--- src/rtl/dmux_1x2_16_buf_pkg.sv ---
// Shared definitions for the buffered 16-bit 1:2 demultiplexer.
package dmux_1x2_16_buf_pkg;

  localparam int unsigned WIDTH_DEF = 16;
  localparam int unsigned DEPTH_DEF = 2;

  typedef enum logic {
    CH_A = 1'b0,
    CH_B = 1'b1
  } ch_sel_e;

endpackage

--- src/rtl/dmux_1x2_16_buf_fifo.sv ---
// Per-channel synchronous FIFO; head output reads as zero whenever the FIFO is empty.
module sync_fifo_16
  import dmux_1x2_16_buf_pkg::*;
#(
  parameter int unsigned WIDTH = WIDTH_DEF,
  parameter int unsigned DEPTH = DEPTH_DEF
) (
  input  logic                     clk,
  input  logic                     reset,
  input  logic                     push,
  input  logic [WIDTH-1:0]         push_data,
  input  logic                     pop,
  output logic                     full,
  output logic                     empty,
  output logic [$clog2(DEPTH):0]   count,
  output logic [WIDTH-1:0]         head_data
);

  localparam int unsigned PW = $clog2(DEPTH);
  localparam int unsigned CW = $clog2(DEPTH) + 1;

  logic [WIDTH-1:0] mem [DEPTH];
  logic [PW-1:0]    wr_ptr;
  logic [PW-1:0]    rd_ptr;
  logic [CW-1:0]    cnt;
  logic             push_ok;
  logic             pop_ok;

  assign full    = (cnt == CW'(DEPTH));
  assign empty   = (cnt == '0);
  assign push_ok = push & ~full;
  assign pop_ok  = pop & ~empty;
  assign count   = cnt;

  always_ff @(posedge clk) begin
    if (reset) begin
      wr_ptr <= '0;
      rd_ptr <= '0;
      cnt    <= '0;
    end else begin
      if (push_ok) wr_ptr <= wr_ptr + PW'(1);
      if (pop_ok)  rd_ptr <= rd_ptr + PW'(1);
      case ({push_ok, pop_ok})
        2'b10:   cnt <= cnt + CW'(1);
        2'b01:   cnt <= cnt - CW'(1);
        default: cnt <= cnt;
      endcase
    end
  end

  // Storage is not cleared on reset; the zero-gated head hides stale entries.
  always_ff @(posedge clk) begin
    if (!reset && push_ok) mem[wr_ptr] <= push_data;
  end

  always_comb begin
    head_data = '0;
    if (!empty) head_data = mem[rd_ptr];
  end

endmodule

--- src/rtl/dmux_1x2_16_buf.sv ---
// Buffered 16-bit 1:2 demultiplexer: steers each accepted word into channel A or B FIFO.
module dmux_1x2_16_buf
  import dmux_1x2_16_buf_pkg::*;
#(
  parameter int unsigned WIDTH = WIDTH_DEF,
  parameter int unsigned DEPTH = DEPTH_DEF
) (
  input  logic                   clk,
  input  logic                   reset,
  input  logic [WIDTH-1:0]       in_data,
  input  logic                   in_sel,
  input  logic                   in_valid,
  output logic                   in_ready,
  output logic [WIDTH-1:0]       a_data,
  output logic                   a_valid,
  input  logic                   a_ready,
  output logic [WIDTH-1:0]       b_data,
  output logic                   b_valid,
  input  logic                   b_ready,
  output logic [$clog2(DEPTH):0] a_count,
  output logic [$clog2(DEPTH):0] b_count
);

  ch_sel_e sel;
  logic    a_full, b_full, a_empty, b_empty;
  logic    push_a, push_b;

  assign sel      = ch_sel_e'(in_sel);
  // Ready depends only on the select and FIFO state, never on in_valid.
  assign in_ready = (sel == CH_B) ? ~b_full : ~a_full;
  assign push_a   = in_valid & in_ready & (sel == CH_A);
  assign push_b   = in_valid & in_ready & (sel == CH_B);
  assign a_valid  = ~a_empty;
  assign b_valid  = ~b_empty;

  sync_fifo_16 #(
    .WIDTH (WIDTH),
    .DEPTH (DEPTH)
  ) u_fifo_a (
    .clk       (clk),
    .reset     (reset),
    .push      (push_a),
    .push_data (in_data),
    .pop       (a_ready),
    .full      (a_full),
    .empty     (a_empty),
    .count     (a_count),
    .head_data (a_data)
  );

  sync_fifo_16 #(
    .WIDTH (WIDTH),
    .DEPTH (DEPTH)
  ) u_fifo_b (
    .clk       (clk),
    .reset     (reset),
    .push      (push_b),
    .push_data (in_data),
    .pop       (b_ready),
    .full      (b_full),
    .empty     (b_empty),
    .count     (b_count),
    .head_data (b_data)
  );

endmodule

--- config.mk ---
export PLATFORM = asap7
export DESIGN_NAME = dmux_1x2_16_buf
export DESIGN_NICKNAME = d
export VERILOG_FILES = /design/src/rtl/dmux_1x2_16_buf_pkg.sv /design/src/rtl/dmux_1x2_16_buf_fifo.sv /design/src/rtl/dmux_1x2_16_buf.sv
export SDC_FILE = /design/constraint.sdc
export NUM_CORES = 1
export LEC_CHECK = 0
export ABC_AREA = 1
export CORE_AREA = 1.2 1.2 14 14.2
export CORNER = TC
export CTS_CLUSTER_SIZE = 30
export DETAILED_ROUTE_END_ITERATION = 7
export DIE_AREA = 0 0 15.2 15.4
export DONT_BUFFER_PORTS = 1
export HOLD_SLACK_MARGIN = 10.0
export MAX_ROUTING_LAYER = M5
export PLACE_DENSITY = 0.72
export SETUP_SLACK_MARGIN = 40.0
export SLEW_MARGIN = 40
export SYNTH_ARGS = -nofsm -noshare
export SYNTH_HDL_FRONTEND = slang
export SYNTH_HIERARCHICAL = 1
export SYNTH_MINIMUM_KEEP_SIZE = 0
export SYNTH_SLANG_ARGS = --single-unit
--- constraint.sdc ---
# times in ps, capacitances in fF
create_clock -name clk -period 320 [get_ports clk]
set_clock_uncertainty 5 [all_clocks]
set_input_delay 16 -clock clk [delete_from_list [all_inputs] [get_ports clk]]
set_output_delay 16 -clock clk [all_outputs]
set_load 10 [all_outputs]
* Word-level counts from Yosys, hierarchy flattened
Memories as Yosys holds them, arrays and structs flattened. A register that Yosys moved wholly into a read port is not among the register bits.
Cells that the tools add are included.
** Storage, ports and cells
- Flip-flop bits (word level) :: 8
- Memory bits (writable) :: 64
- Bits of input ports :: 22
- Word-level logic and storage cells :: 54
- Memories :: 2
** Cells by class
- Add/sub/neg operators :: 8
- Equality and inequality tests :: 6
- Muxes and demuxes :: 13
- Bitwise gates (word level) :: 12
- Reductions and logical operators :: 7
** Memory list
- u_fifo_a.mem :: words 2, bits a word 16, rd ports 1, clocked after memory_dff 1, write ports 1, RTL line dmux_1x2_16_buf_fifo.sv:22 : logic [WIDTH-1:0] mem [DEPTH];
- u_fifo_b.mem :: words 2, bits a word 16, rd ports 1, clocked after memory_dff 1, write ports 1, RTL line dmux_1x2_16_buf_fifo.sv:22
** Operators with widths (count)
- 2-to-1 mux 16 bit :: 2
- 2-to-1 mux 1 bit :: 9
- equality test 2 bit, second input constant :: 4
- one-hot mux 2 bit (2 select lines) :: 2
- AND 1 bit :: 7
- inverter 1 bit :: 5
- adder 1 bit, second input constant :: 4
- adder 2 x 1 -> 2 bit, second input constant :: 2
- equality test 2 x 1 -> 1 bit, second input constant :: 2
- zero test 2 bit :: 2
- nonzero test 2 bit :: 2
- subtractor 2 x 1 -> 2 bit, second input constant :: 2
- logical AND 1 bit :: 2
- zero test 1 bit :: 1

* Depth between registers and ports, before layout
Gate-level depths: netlist of run 1.
- Word-level depth :: 9
- Gate-level depth with buffers :: 12
- Mapped depth without buffers :: 9

* Cells and area by module
Netlist of run 1, hierarchy kept.
** Modules (own cells, without submodules)
- sync_fifo_16 (u_fifo_a) :: times used 1, cells each 250, area each 35.590 um^2, sequential area each 10.789 um^2
- sync_fifo_16 (u_fifo_b) :: times used 1, cells each 249, area each 35.342 um^2, sequential area each 10.789 um^2
- dmux_1x2_16_buf :: times used 1, cells each 11, area each 1.035 um^2, sequential area each 0.000 um^2

* Worst setup path after synthesis of run 1
Ideal clock, no wire load.
- Path kind :: flip-flop to flip-flop
- Start point :: register u_fifo_a.cnt[0], in the netlist u_fifo_a/count[0]
- End point :: memory u_fifo_a/mem[1][0] in the netlist's numbering
- Data arrival time :: 257.7 ps
- Data required time :: 294.7 ps
- Setup slack :: 37.0 ps
- Stages on the path, launching flop included :: 11
- Buffers on the path :: 3
- Period minus slack after synthesis :: 283.0 ps
- Cell sequence :: DFFHQNx1 > BUFx12f > INVx8 > NOR2x1 > NOR3x1 > INVx1 > AOI21x1 > BUFx3 > BUFx6f > NAND3x1 > NAND2x2
** Between the ends
- Word-level cells in the longest chain between the ends :: 9
** Ends and longest elaborated chain
- from (decl) :: RTL line dmux_1x2_16_buf_fifo.sv:25 : logic [CW-1:0] cnt;
- from (signal assigned) :: RTL line dmux_1x2_16_buf_fifo.sv:44 : 2'b10: cnt <= cnt + CW'(1);
- from (signal assigned) :: RTL line dmux_1x2_16_buf_fifo.sv:45 : 2'b01: cnt <= cnt - CW'(1);
- from (signal assigned) :: RTL line dmux_1x2_16_buf_fifo.sv:46 : default: cnt <= cnt;
- equality test 2 bit :: RTL line dmux_1x2_16_buf_fifo.sv:29 : assign full = (cnt == CW'(DEPTH));
- via a_full :: RTL line dmux_1x2_16_buf.sv:25 : logic a_full, b_full, a_empty, b_empty;
- inverter 1 bit :: RTL line dmux_1x2_16_buf.sv:30 : assign in_ready = (sel == CH_B) ? ~b_full : ~a_full;
- 2-to-1 mux 1 bit :: RTL line dmux_1x2_16_buf.sv:30
- AND 1 bit (2 in series) :: RTL line dmux_1x2_16_buf.sv:31 : assign push_a = in_valid & in_ready & (sel == CH_A);
- via push_a :: RTL line dmux_1x2_16_buf.sv:26 : logic push_a, push_b;
- AND 1 bit :: RTL line dmux_1x2_16_buf_fifo.sv:31 : assign push_ok = push & ~full;
- logical AND 1 bit :: RTL line dmux_1x2_16_buf_fifo.sv:53 : if (!reset && push_ok) mem[wr_ptr] <= push_data;
- 2-to-1 mux 1 bit :: RTL line dmux_1x2_16_buf_fifo.sv:53
- 2-to-1 mux 1 bit (implied by the code) :: RTL line dmux_1x2_16_buf_fifo.sv:53
- to (decl) :: RTL line dmux_1x2_16_buf_fifo.sv:22
The timed path passes the listed nets, and every way through them passes these cells.

* Worst setup path in the final report of run 1
- Start point :: register u_fifo_a.cnt[0], in the netlist u_fifo_a/count[0]
- End point :: output a_data[11]
** Between the ends
- Word-level cells in the longest chain between the ends :: 2
** Ends and longest elaborated chain
- zero test 2 bit :: RTL line dmux_1x2_16_buf_fifo.sv:30 : assign empty = (cnt == '0);
- 2-to-1 mux 16 bit :: RTL line dmux_1x2_16_buf_fifo.sv:58 : if (!empty) head_data = mem[rd_ptr];
- to (decl) :: RTL line dmux_1x2_16_buf.sv:14 : output logic [WIDTH-1:0] a_data,
No other way between the ends.

==> flow_summary.yaml, run 1 <==
run_status:
  status: "complete, no violations"
synth:
  post_synth.cell_area_avg_um2: 0.141
  synth_area_leaders: "DFFHQNx1_ASAP7_75t_R (30%), NAND3x1_ASAP7_75t_R (15%), NAND2x2_ASAP7_75t_R (12%)"
  synth.largest_area_cell: "DFFHQNx1_ASAP7_75t_R"
  ys_seq_elements: 74
  synth_comb_area_leader: "simple AND/OR/NAND/NOR gates"
  synth_most_common_cell: "INVx1_ASAP7_75t_R"
  ys_top_cells_by_count: "INVx1_ASAP7_75t_R (79), DFFHQNx1_ASAP7_75t_R (74), OAI21x1_ASAP7_75t_R (71), NAND3x1_ASAP7_75t_R (68), NAND2x2_ASAP7_75t_R (59)"
  synth_compound_gate_area_share: 0.219
  synth_largest_type_area_fraction: 0.300
  post_synth_xor_area_fraction: 0
  mappedNetlistArea_um2: 72.0
  postSynthNetCount: 532
  synthAdderAreaFrac: 0
  syn_inst: 510
  synth-simple-area-share: 0.348
  async_flop_share: 0
  synth.yosys.seq_area_share: 0.300
  yosys_warnings: 34
  post_synth_num_cell_types: 24
  ys.flop_type: "DFFHQNx1_ASAP7_75t_R"
clock_tree:
  cts_root_buffer: "BUFx4_ASAP7_75t_R"
  worst_setup_hold_path_clk_slew_ps: 22
  cts.sinks: 74
  ctsHtreeMaxLevel: 3
  tritoncts.num_buffers: 9
  ctsLongestPathBuffers: 2
  cts_tree: "done"
  clkLatencyLatePin_ps: 63
detailed_routing:
  detail-route-antenna-nets: 0
  drt_pass1_iterations: 3
  route.detailed.wl_per_inst_um: 1.96
  route.detailed.vias_per_inst: 6.27
  dr_wl_m4_um: 83
  totalWireLength_um: 1410
  drt_drc_violations_left: 0
  m3_wl_um: 737
  vias: 4516
  dr.first_iter.drc_count: 32
  drt_m2_wl_um: 549
setup_path:
  timing.setup.critical_path_class: "register to output port"
  path_common_cell: "BUFx6f_ASAP7_75t_R"
  worst_ep_required_time_ps: 299
  worstPathMaxFanout: 8
  max_stage_delay_cell_worst_path: "DFFHQNx2_ASAP7_75t_R"
  cp_slowest_stage_delay_ps: 67
  critical_path.cell_chain: "BUFx6f, NAND2x2, INVx4, AOI211x1, BUFx6f"
  setup.worst_path.end_class: "output port"
  crit_path_start_kind: "register"
  worstPathArrival_ps: 261
cells_and_area:
  layout-area-overhead-vs-synth_pct: 22.3
  post_route_cells_drive_above_1_share: 0.462
  number_of_antenna_diodes: 0
  finish.utilization: 0.544
  fin_nets: 645
timing:
  timing.final.max_slew_violations: 0
  setup_total_negative_slack_ps: 0
  max_slew.worst_pin.slew_ps: 116
  max_freq_mhz: 3550
  setup-violations-final: 0
  slew_headroom: 0.638
  number_of_hold_violations_in_the_final_report: 0
  grt_setup_unrepaired: "true"
  postLayoutSetupSlackWorst_ps: 38.3
  finalCriticalPeriod_ps: 282
  share_of_the_clock_period_used_by_the_worst_path: 0.880
floorplan:
  core.rowCount: 47
  placeableCoreArea_um2: 162
  chipWidth_um: 15.2
  die_h_um: 15.4
  initial_utilization: 0.445
  num_io_pins: 61
  die_area_um2: 234
pwr:
  vdd_drop_max_uv: 3080
  p_leak_nw: 77.1
  cellPowerDensity_nw_per_um2: 10700
global_routing:
  grt_pass1_vias: 4643
  grt_use_m4: 0.0264
  grt.m3_usage: 0.155
  grt_overflow: 0
  grt_first_pass_wirelength_um: 2290
  grt_use_m2: 0.168
  grt_start_max_net_pins: 35
  groute.usage.overall: 0.0983
  grt-busiest-layer: "M2"
place:
  number_of_port_buffers: 0
  place_congestion: 0.566
  detailedPlace.worstSlack_ps: 16.2
  dp_hpwl_um: 903
job:
  max_cap_viol_count: 0
hold_path:
  worstHoldPathType: "primary input to register"
placed cells by master, fill, tap and decap left out:
cell / instances
AND2x2_ASAP7_75t_R: 34
AO21x1_ASAP7_75t_R: 3
AOI211x1_ASAP7_75t_R: 32
AOI21x1_ASAP7_75t_R: 13
BUFx10_ASAP7_75t_R: 2
BUFx12_ASAP7_75t_R: 2
BUFx12f_ASAP7_75t_R: 2
BUFx2_ASAP7_75t_R: 69
BUFx3_ASAP7_75t_R: 16
BUFx4_ASAP7_75t_R: 9
BUFx4f_ASAP7_75t_R: 1
BUFx6f_ASAP7_75t_R: 45
BUFx8_ASAP7_75t_R: 1
DFFHQNx1_ASAP7_75t_R: 72
DFFHQNx2_ASAP7_75t_R: 2
INVx1_ASAP7_75t_R: 75
INVx2_ASAP7_75t_R: 8
INVx3_ASAP7_75t_R: 5
INVx4_ASAP7_75t_R: 6
INVx5_ASAP7_75t_R: 3
INVx8_ASAP7_75t_R: 2
NAND2x1_ASAP7_75t_R: 11
NAND2x2_ASAP7_75t_R: 61
NAND3x1_ASAP7_75t_R: 54
NAND3x2_ASAP7_75t_R: 14
NOR2x1_ASAP7_75t_R: 5
NOR2x2_ASAP7_75t_R: 6
NOR3x1_ASAP7_75t_R: 1
OA21x2_ASAP7_75t_R: 1
OAI21x1_ASAP7_75t_R: 71
logic make-up (layout without fill, tap and decap cells):
| group | Yosys count | after routing |
|---|---|---|
| and+or+nand+nor | 186 | 186 |
| buffers and inverters | 130 | 246 |
| DFF | 74 | 74 |
| AOI/OAI and AO/OA | 120 | 120 |
stage by stage:
stage,hold WS [ps],power (mW),instances,cell area [µm²]
global route,14.2,0.968,720,88.0
finish,14.2,0.939,720,88.0
global placement,7.34,0.724,617,74.4
CTS,11.6,0.934,713,85.9
floorplan,19.4,0.711,510,72.0
detailed placement,7.38,0.730,617,74.4
cell type report:
class                   instances  area, µm²
clock buffers                  12       1.31
repair buffers                135       14.3
flip-flops and latches         74       21.6
clock inverters                 2      0.146
well taps                      94       2.74
multi-input cells             306       42.8
repair inverters                4      0.321
inverters                      93       4.77
fillers                       749       73.7
worst max-delay path: cells and delay by family (launching register included):
kind / cells / cell delay [ps]
buffers and inverters: 3 / 76
AND/OR/NAND/NOR: 1 / 26
AO/OA/AOI/OAI: 1 / 23
flip-flops: 1 / 67
registers in the layout, summed over array words and instances, names as in the netlist, named ones only:
| register | flops |
|---|---|
| u_fifo_a/count | 2 |
| u_fifo_a/mem | 32 |
| u_fifo_a/rd_ptr | 1 |
| u_fifo_a/wr_ptr | 1 |
| u_fifo_b/count | 2 |
| u_fifo_b/mem | 32 |
| u_fifo_b/rd_ptr | 1 |
| u_fifo_b/wr_ptr | 1 |
where the power goes:
part,internal (mW),total (mW),switching (mW)
Clock,0.0749,0.169,0.0940
Combinational,0.148,0.362,0.214
Sequential,0.372,0.408,0.0352
path summary, 6_finish.rpt:
kind,cells past startpoint,slack [ps],startpoint,to
hold reg to reg,3,59,u_fifo_b/mem[0][10],u_fifo_b/mem[0][10]
setup / recovery,5,38,u_fifo_a/count[0],a_data[11]
setup reg to reg,12,40,u_fifo_b/count[0],u_fifo_b/mem[0][11]
hold / removal,6,14,b_ready,u_fifo_b/count[1]
layer usage:
layer / up-vias / share of wire
M4: 37 / 0.059
M6: 0 / 0
M3: 159 / 0.52
M7: - / 0
M1: 1835 / -
M2: 2485 / 0.39
M5: 0 / 0.028
timing repair:
action / in CTS / in global routing
hold endpoints to repair: 74 / 1
setup buffers: 9 / 4
setup endpoints to repair: 98 / 89
hold buffers: 67 / 1
resized for setup: 71 / 26
pin swaps: 3 / 4
cloned: 6 / 2
Note: power is estimated with default switching activity, not from simulation.
==> run 2, diff against run 1 <==
--- a/config.mk
+++ b/config.mk
@@ -8,6 +8,7 @@
 export ABC_AREA = 1
 export CORE_AREA = 1.2 1.2 14 14.2
 export CORNER = TC
+export CTS_BUF_LIST = BUFx16f_ASAP7_75t_R
 export CTS_CLUSTER_SIZE = 30
 export DETAILED_ROUTE_END_ITERATION = 7
 export DIE_AREA = 0 0 15.2 15.4
@@ -15,6 +16,7 @@
 export HOLD_SLACK_MARGIN = 10.0
 export MAX_ROUTING_LAYER = M5
 export PLACE_DENSITY = 0.72
+export RECOVER_POWER = 50
 export SETUP_SLACK_MARGIN = 40.0
 export SLEW_MARGIN = 40
 export SYNTH_ARGS = -nofsm -noshare
==> run 2 against run 1 <==
Compared with the run above:
- worst hold slack gained 2.4 ps
- sequential power grew 1%
- critical path type unchanged
- critical endpoint is now b_data[1]
- die area is the same
- design area shrank 0.53%
- setup slack lost 11 ps
- first-iteration DRC count grew 16%
- combinational power shrank 3%
- highest routed layer unchanged
- count of clock-buffer cells in the layout shrank 3
- global-route usage shrank 0.084 points
==> flow_summary.yaml, run 2 (synthesis gave the netlist of run 1 again) <==
run_status:
  status: "complete, no violations"
pwr:
  clockPowerShare: 0.290
  switching_share: 0.340
  p_leak_nw: 73.3
  share_seq_of_total_power: 0.383
  p_total_mw: 1.08
  p_sw_mw: 0.366
  pwr-share-comb: 0.327
  cellPowerDensity_nw_per_um2: 12300
  vdd_drop_max_uv: 3540
  cell_internal_pwr_mw: 0.712
floorplan:
  die_area_um2: 234
  num_io_pins: 61
  core.rowCount: 47
  placeableCoreArea_um2: 162
  die_h_um: 15.4
  chipWidth_um: 15.2
  initial_utilization: 0.445
setup_path:
  cp_slowest_stage_delay_ps: 71
  critical_path.cell_chain: "BUFx2, NAND2x2, INVx4, AOI211x1, BUFx2"
  worstPathArrival_ps: 272
  max_stage_delay_cell_worst_path: "DFFHQNx1_ASAP7_75t_R"
  ff2ff_path_depth: 10
  timing.setup.critical_path_class: "register to output port"
  cp_top_family: "buffers and inverters"
  worst_ep_required_time_ps: 299
  crit_path_start_kind: "register"
  path_buf_inv: 3
  path_common_cell: "BUFx2_ASAP7_75t_R"
  worstPathMaxFanout: 5
  cp_num_cells: 5
  setup.worst_path.end_class: "output port"
detailed_routing:
  dr.first_iter.drc_count: 37
  detail-route-antenna-nets: 0
  route.detailed.wl_per_inst_um: 2.08
  vias: 4444
  drt_pass1_iterations: 3
  totalWireLength_um: 1460
  drt_drc_violations_left: 0
  route.detailed.vias_per_inst: 6.37
cells_and_area:
  post_route_cells_drive_above_1_share: 0.447
  multi_input_combinational_cell_area_um2: 44.1
  fin_nets: 623
  fillers: 742
  layout-area-overhead-vs-synth_pct: 21.6
  number_of_antenna_diodes: 0
  most-common-layout-cells: "INVx1_ASAP7_75t_R (79), DFFHQNx1_ASAP7_75t_R (73), OAI21x1_ASAP7_75t_R (71)"
  storage_cell_area_um2: 21.6
  leading_cell_type_in_the_layout_fill_and_taps_excluded: "INVx1_ASAP7_75t_R"
  reg.largest.list: "u_fifo_a/mem x32, u_fifo_b/mem x32"
clock_tree:
  clkLatencyLatePin_ps: 48
  cts_tree: "done"
  tritoncts.num_buffers: 9
  ctsLongestPathBuffers: 2
  cts_root_buffer: "BUFx16f_ASAP7_75t_R"
  worst_setup_hold_path_clk_slew_ps: 10
  cts.sinks: 74
  ctsHtreeMaxLevel: 3
timing:
  finalCriticalPeriod_ps: 293
  max_freq_mhz: 3410
  postLayoutSetupSlackWorst_ps: 26.9
  setup_total_negative_slack_ps: 0
  grt_setup_unrepaired: "true"
  share_of_the_clock_period_used_by_the_worst_path: 0.916
  number_of_hold_violations_in_the_final_report: 0
  setup-violations-final: 0
  slew_headroom: 0.627
  max_slew.worst_pin.slew_ps: 119
  timing.final.max_slew_violations: 0
place:
  number_of_port_buffers: 0
  detailedPlace.worstSlack_ps: 16.2
  place_congestion: 0.566
  dp_hpwl_um: 903
job:
  max_cap_viol_count: 0
global_routing:
  grt_start_max_net_pins: 35
  groute.usage.overall: 0.0975
  grt.m3_usage: 0.150
  grt-busiest-layer: "M2"
  grt_pass1_vias: 4495
  grt_use_m4: 0.0258
  grt_use_m2: 0.171
  grt_first_pass_wirelength_um: 2250
  grt_overflow: 0
hold_path:
  worstHoldPathType: "primary input to register"
  hold_depth: 5
run 2: timing repair:
action / in CTS / in global routing
pin swaps: 4 / 5
gates resized for setup: 50 / 49
setup endpoints to repair: 98 / 73
endpoints found under the hold margin: 73 / 0
setup buffers: 7 / 4
hold buffers: 46 / 0
gates cloned: 5 / 5
run 2: final timing paths:
path                  startpoint                   to  slack, ps
max reg2reg    u_fifo_b/count[0]   u_fifo_b/mem[1][9]         27
min reg2reg  u_fifo_b/mem[0][10]  u_fifo_b/mem[0][10]         59
max            u_fifo_b/count[0]            b_data[1]         27
min                      b_ready    u_fifo_b/count[1]         17
run 2: layer usage:
metal  routed length, µm  part of all wire
M2                   574              0.39
M3                   746              0.51
M4                    96             0.066
M5                    36             0.025
M6                     0                 0
M7                     0                 0
run 2: cell type report:
cell class / instances / area share
flip-flops and latches: 74 / 0.247
repair inverters: 3 / 0.00267
clock buffers: 9 / 0.0330
well taps: 94 / 0.0313
repair buffers: 114 / 0.126
multi-input cells: 306 / 0.504
inverters: 93 / 0.0535
clock inverters: 5 / 0.00350
run 2: tightest hold or removal path: stages:
cell and delay [ps]:
BUFx2_ASAP7_75t_R 13, BUFx2_ASAP7_75t_R 23, AOI21x1_ASAP7_75t_R 11, INVx1_ASAP7_75t_R 9
AOI21x1_ASAP7_75t_R 8
run 2: power by group through the flow:
stage               Sequential, mW  Combinational (mW)  Clock (mW)
finish                       0.413               0.352       0.313
global route                 0.417               0.369       0.325
global placement             0.418               0.306           0
floorplan                    0.415               0.296           0
detailed placement           0.420               0.310           0
CTS                          0.413               0.344       0.315
run 2: stage by stage:
| step | instances | cell area (µm²) | hold slack (ps) | util |
|---|---|---|---|---|
| 3_5_place_dp | 617 | 74.4 | 7.38 | 0.460 |
| 3_3_place_gp | 617 | 74.4 | 7.34 | 0.460 |
| 5_1_grt | 698 | 87.5 | 18.4 | 0.541 |
| 2_1_floorplan | 510 | 72.0 | 19.4 | - |
| 4_1_cts | 689 | 84.3 | 15.0 | 0.521 |
| 6_report | 698 | 87.5 | 16.6 | 0.541 |
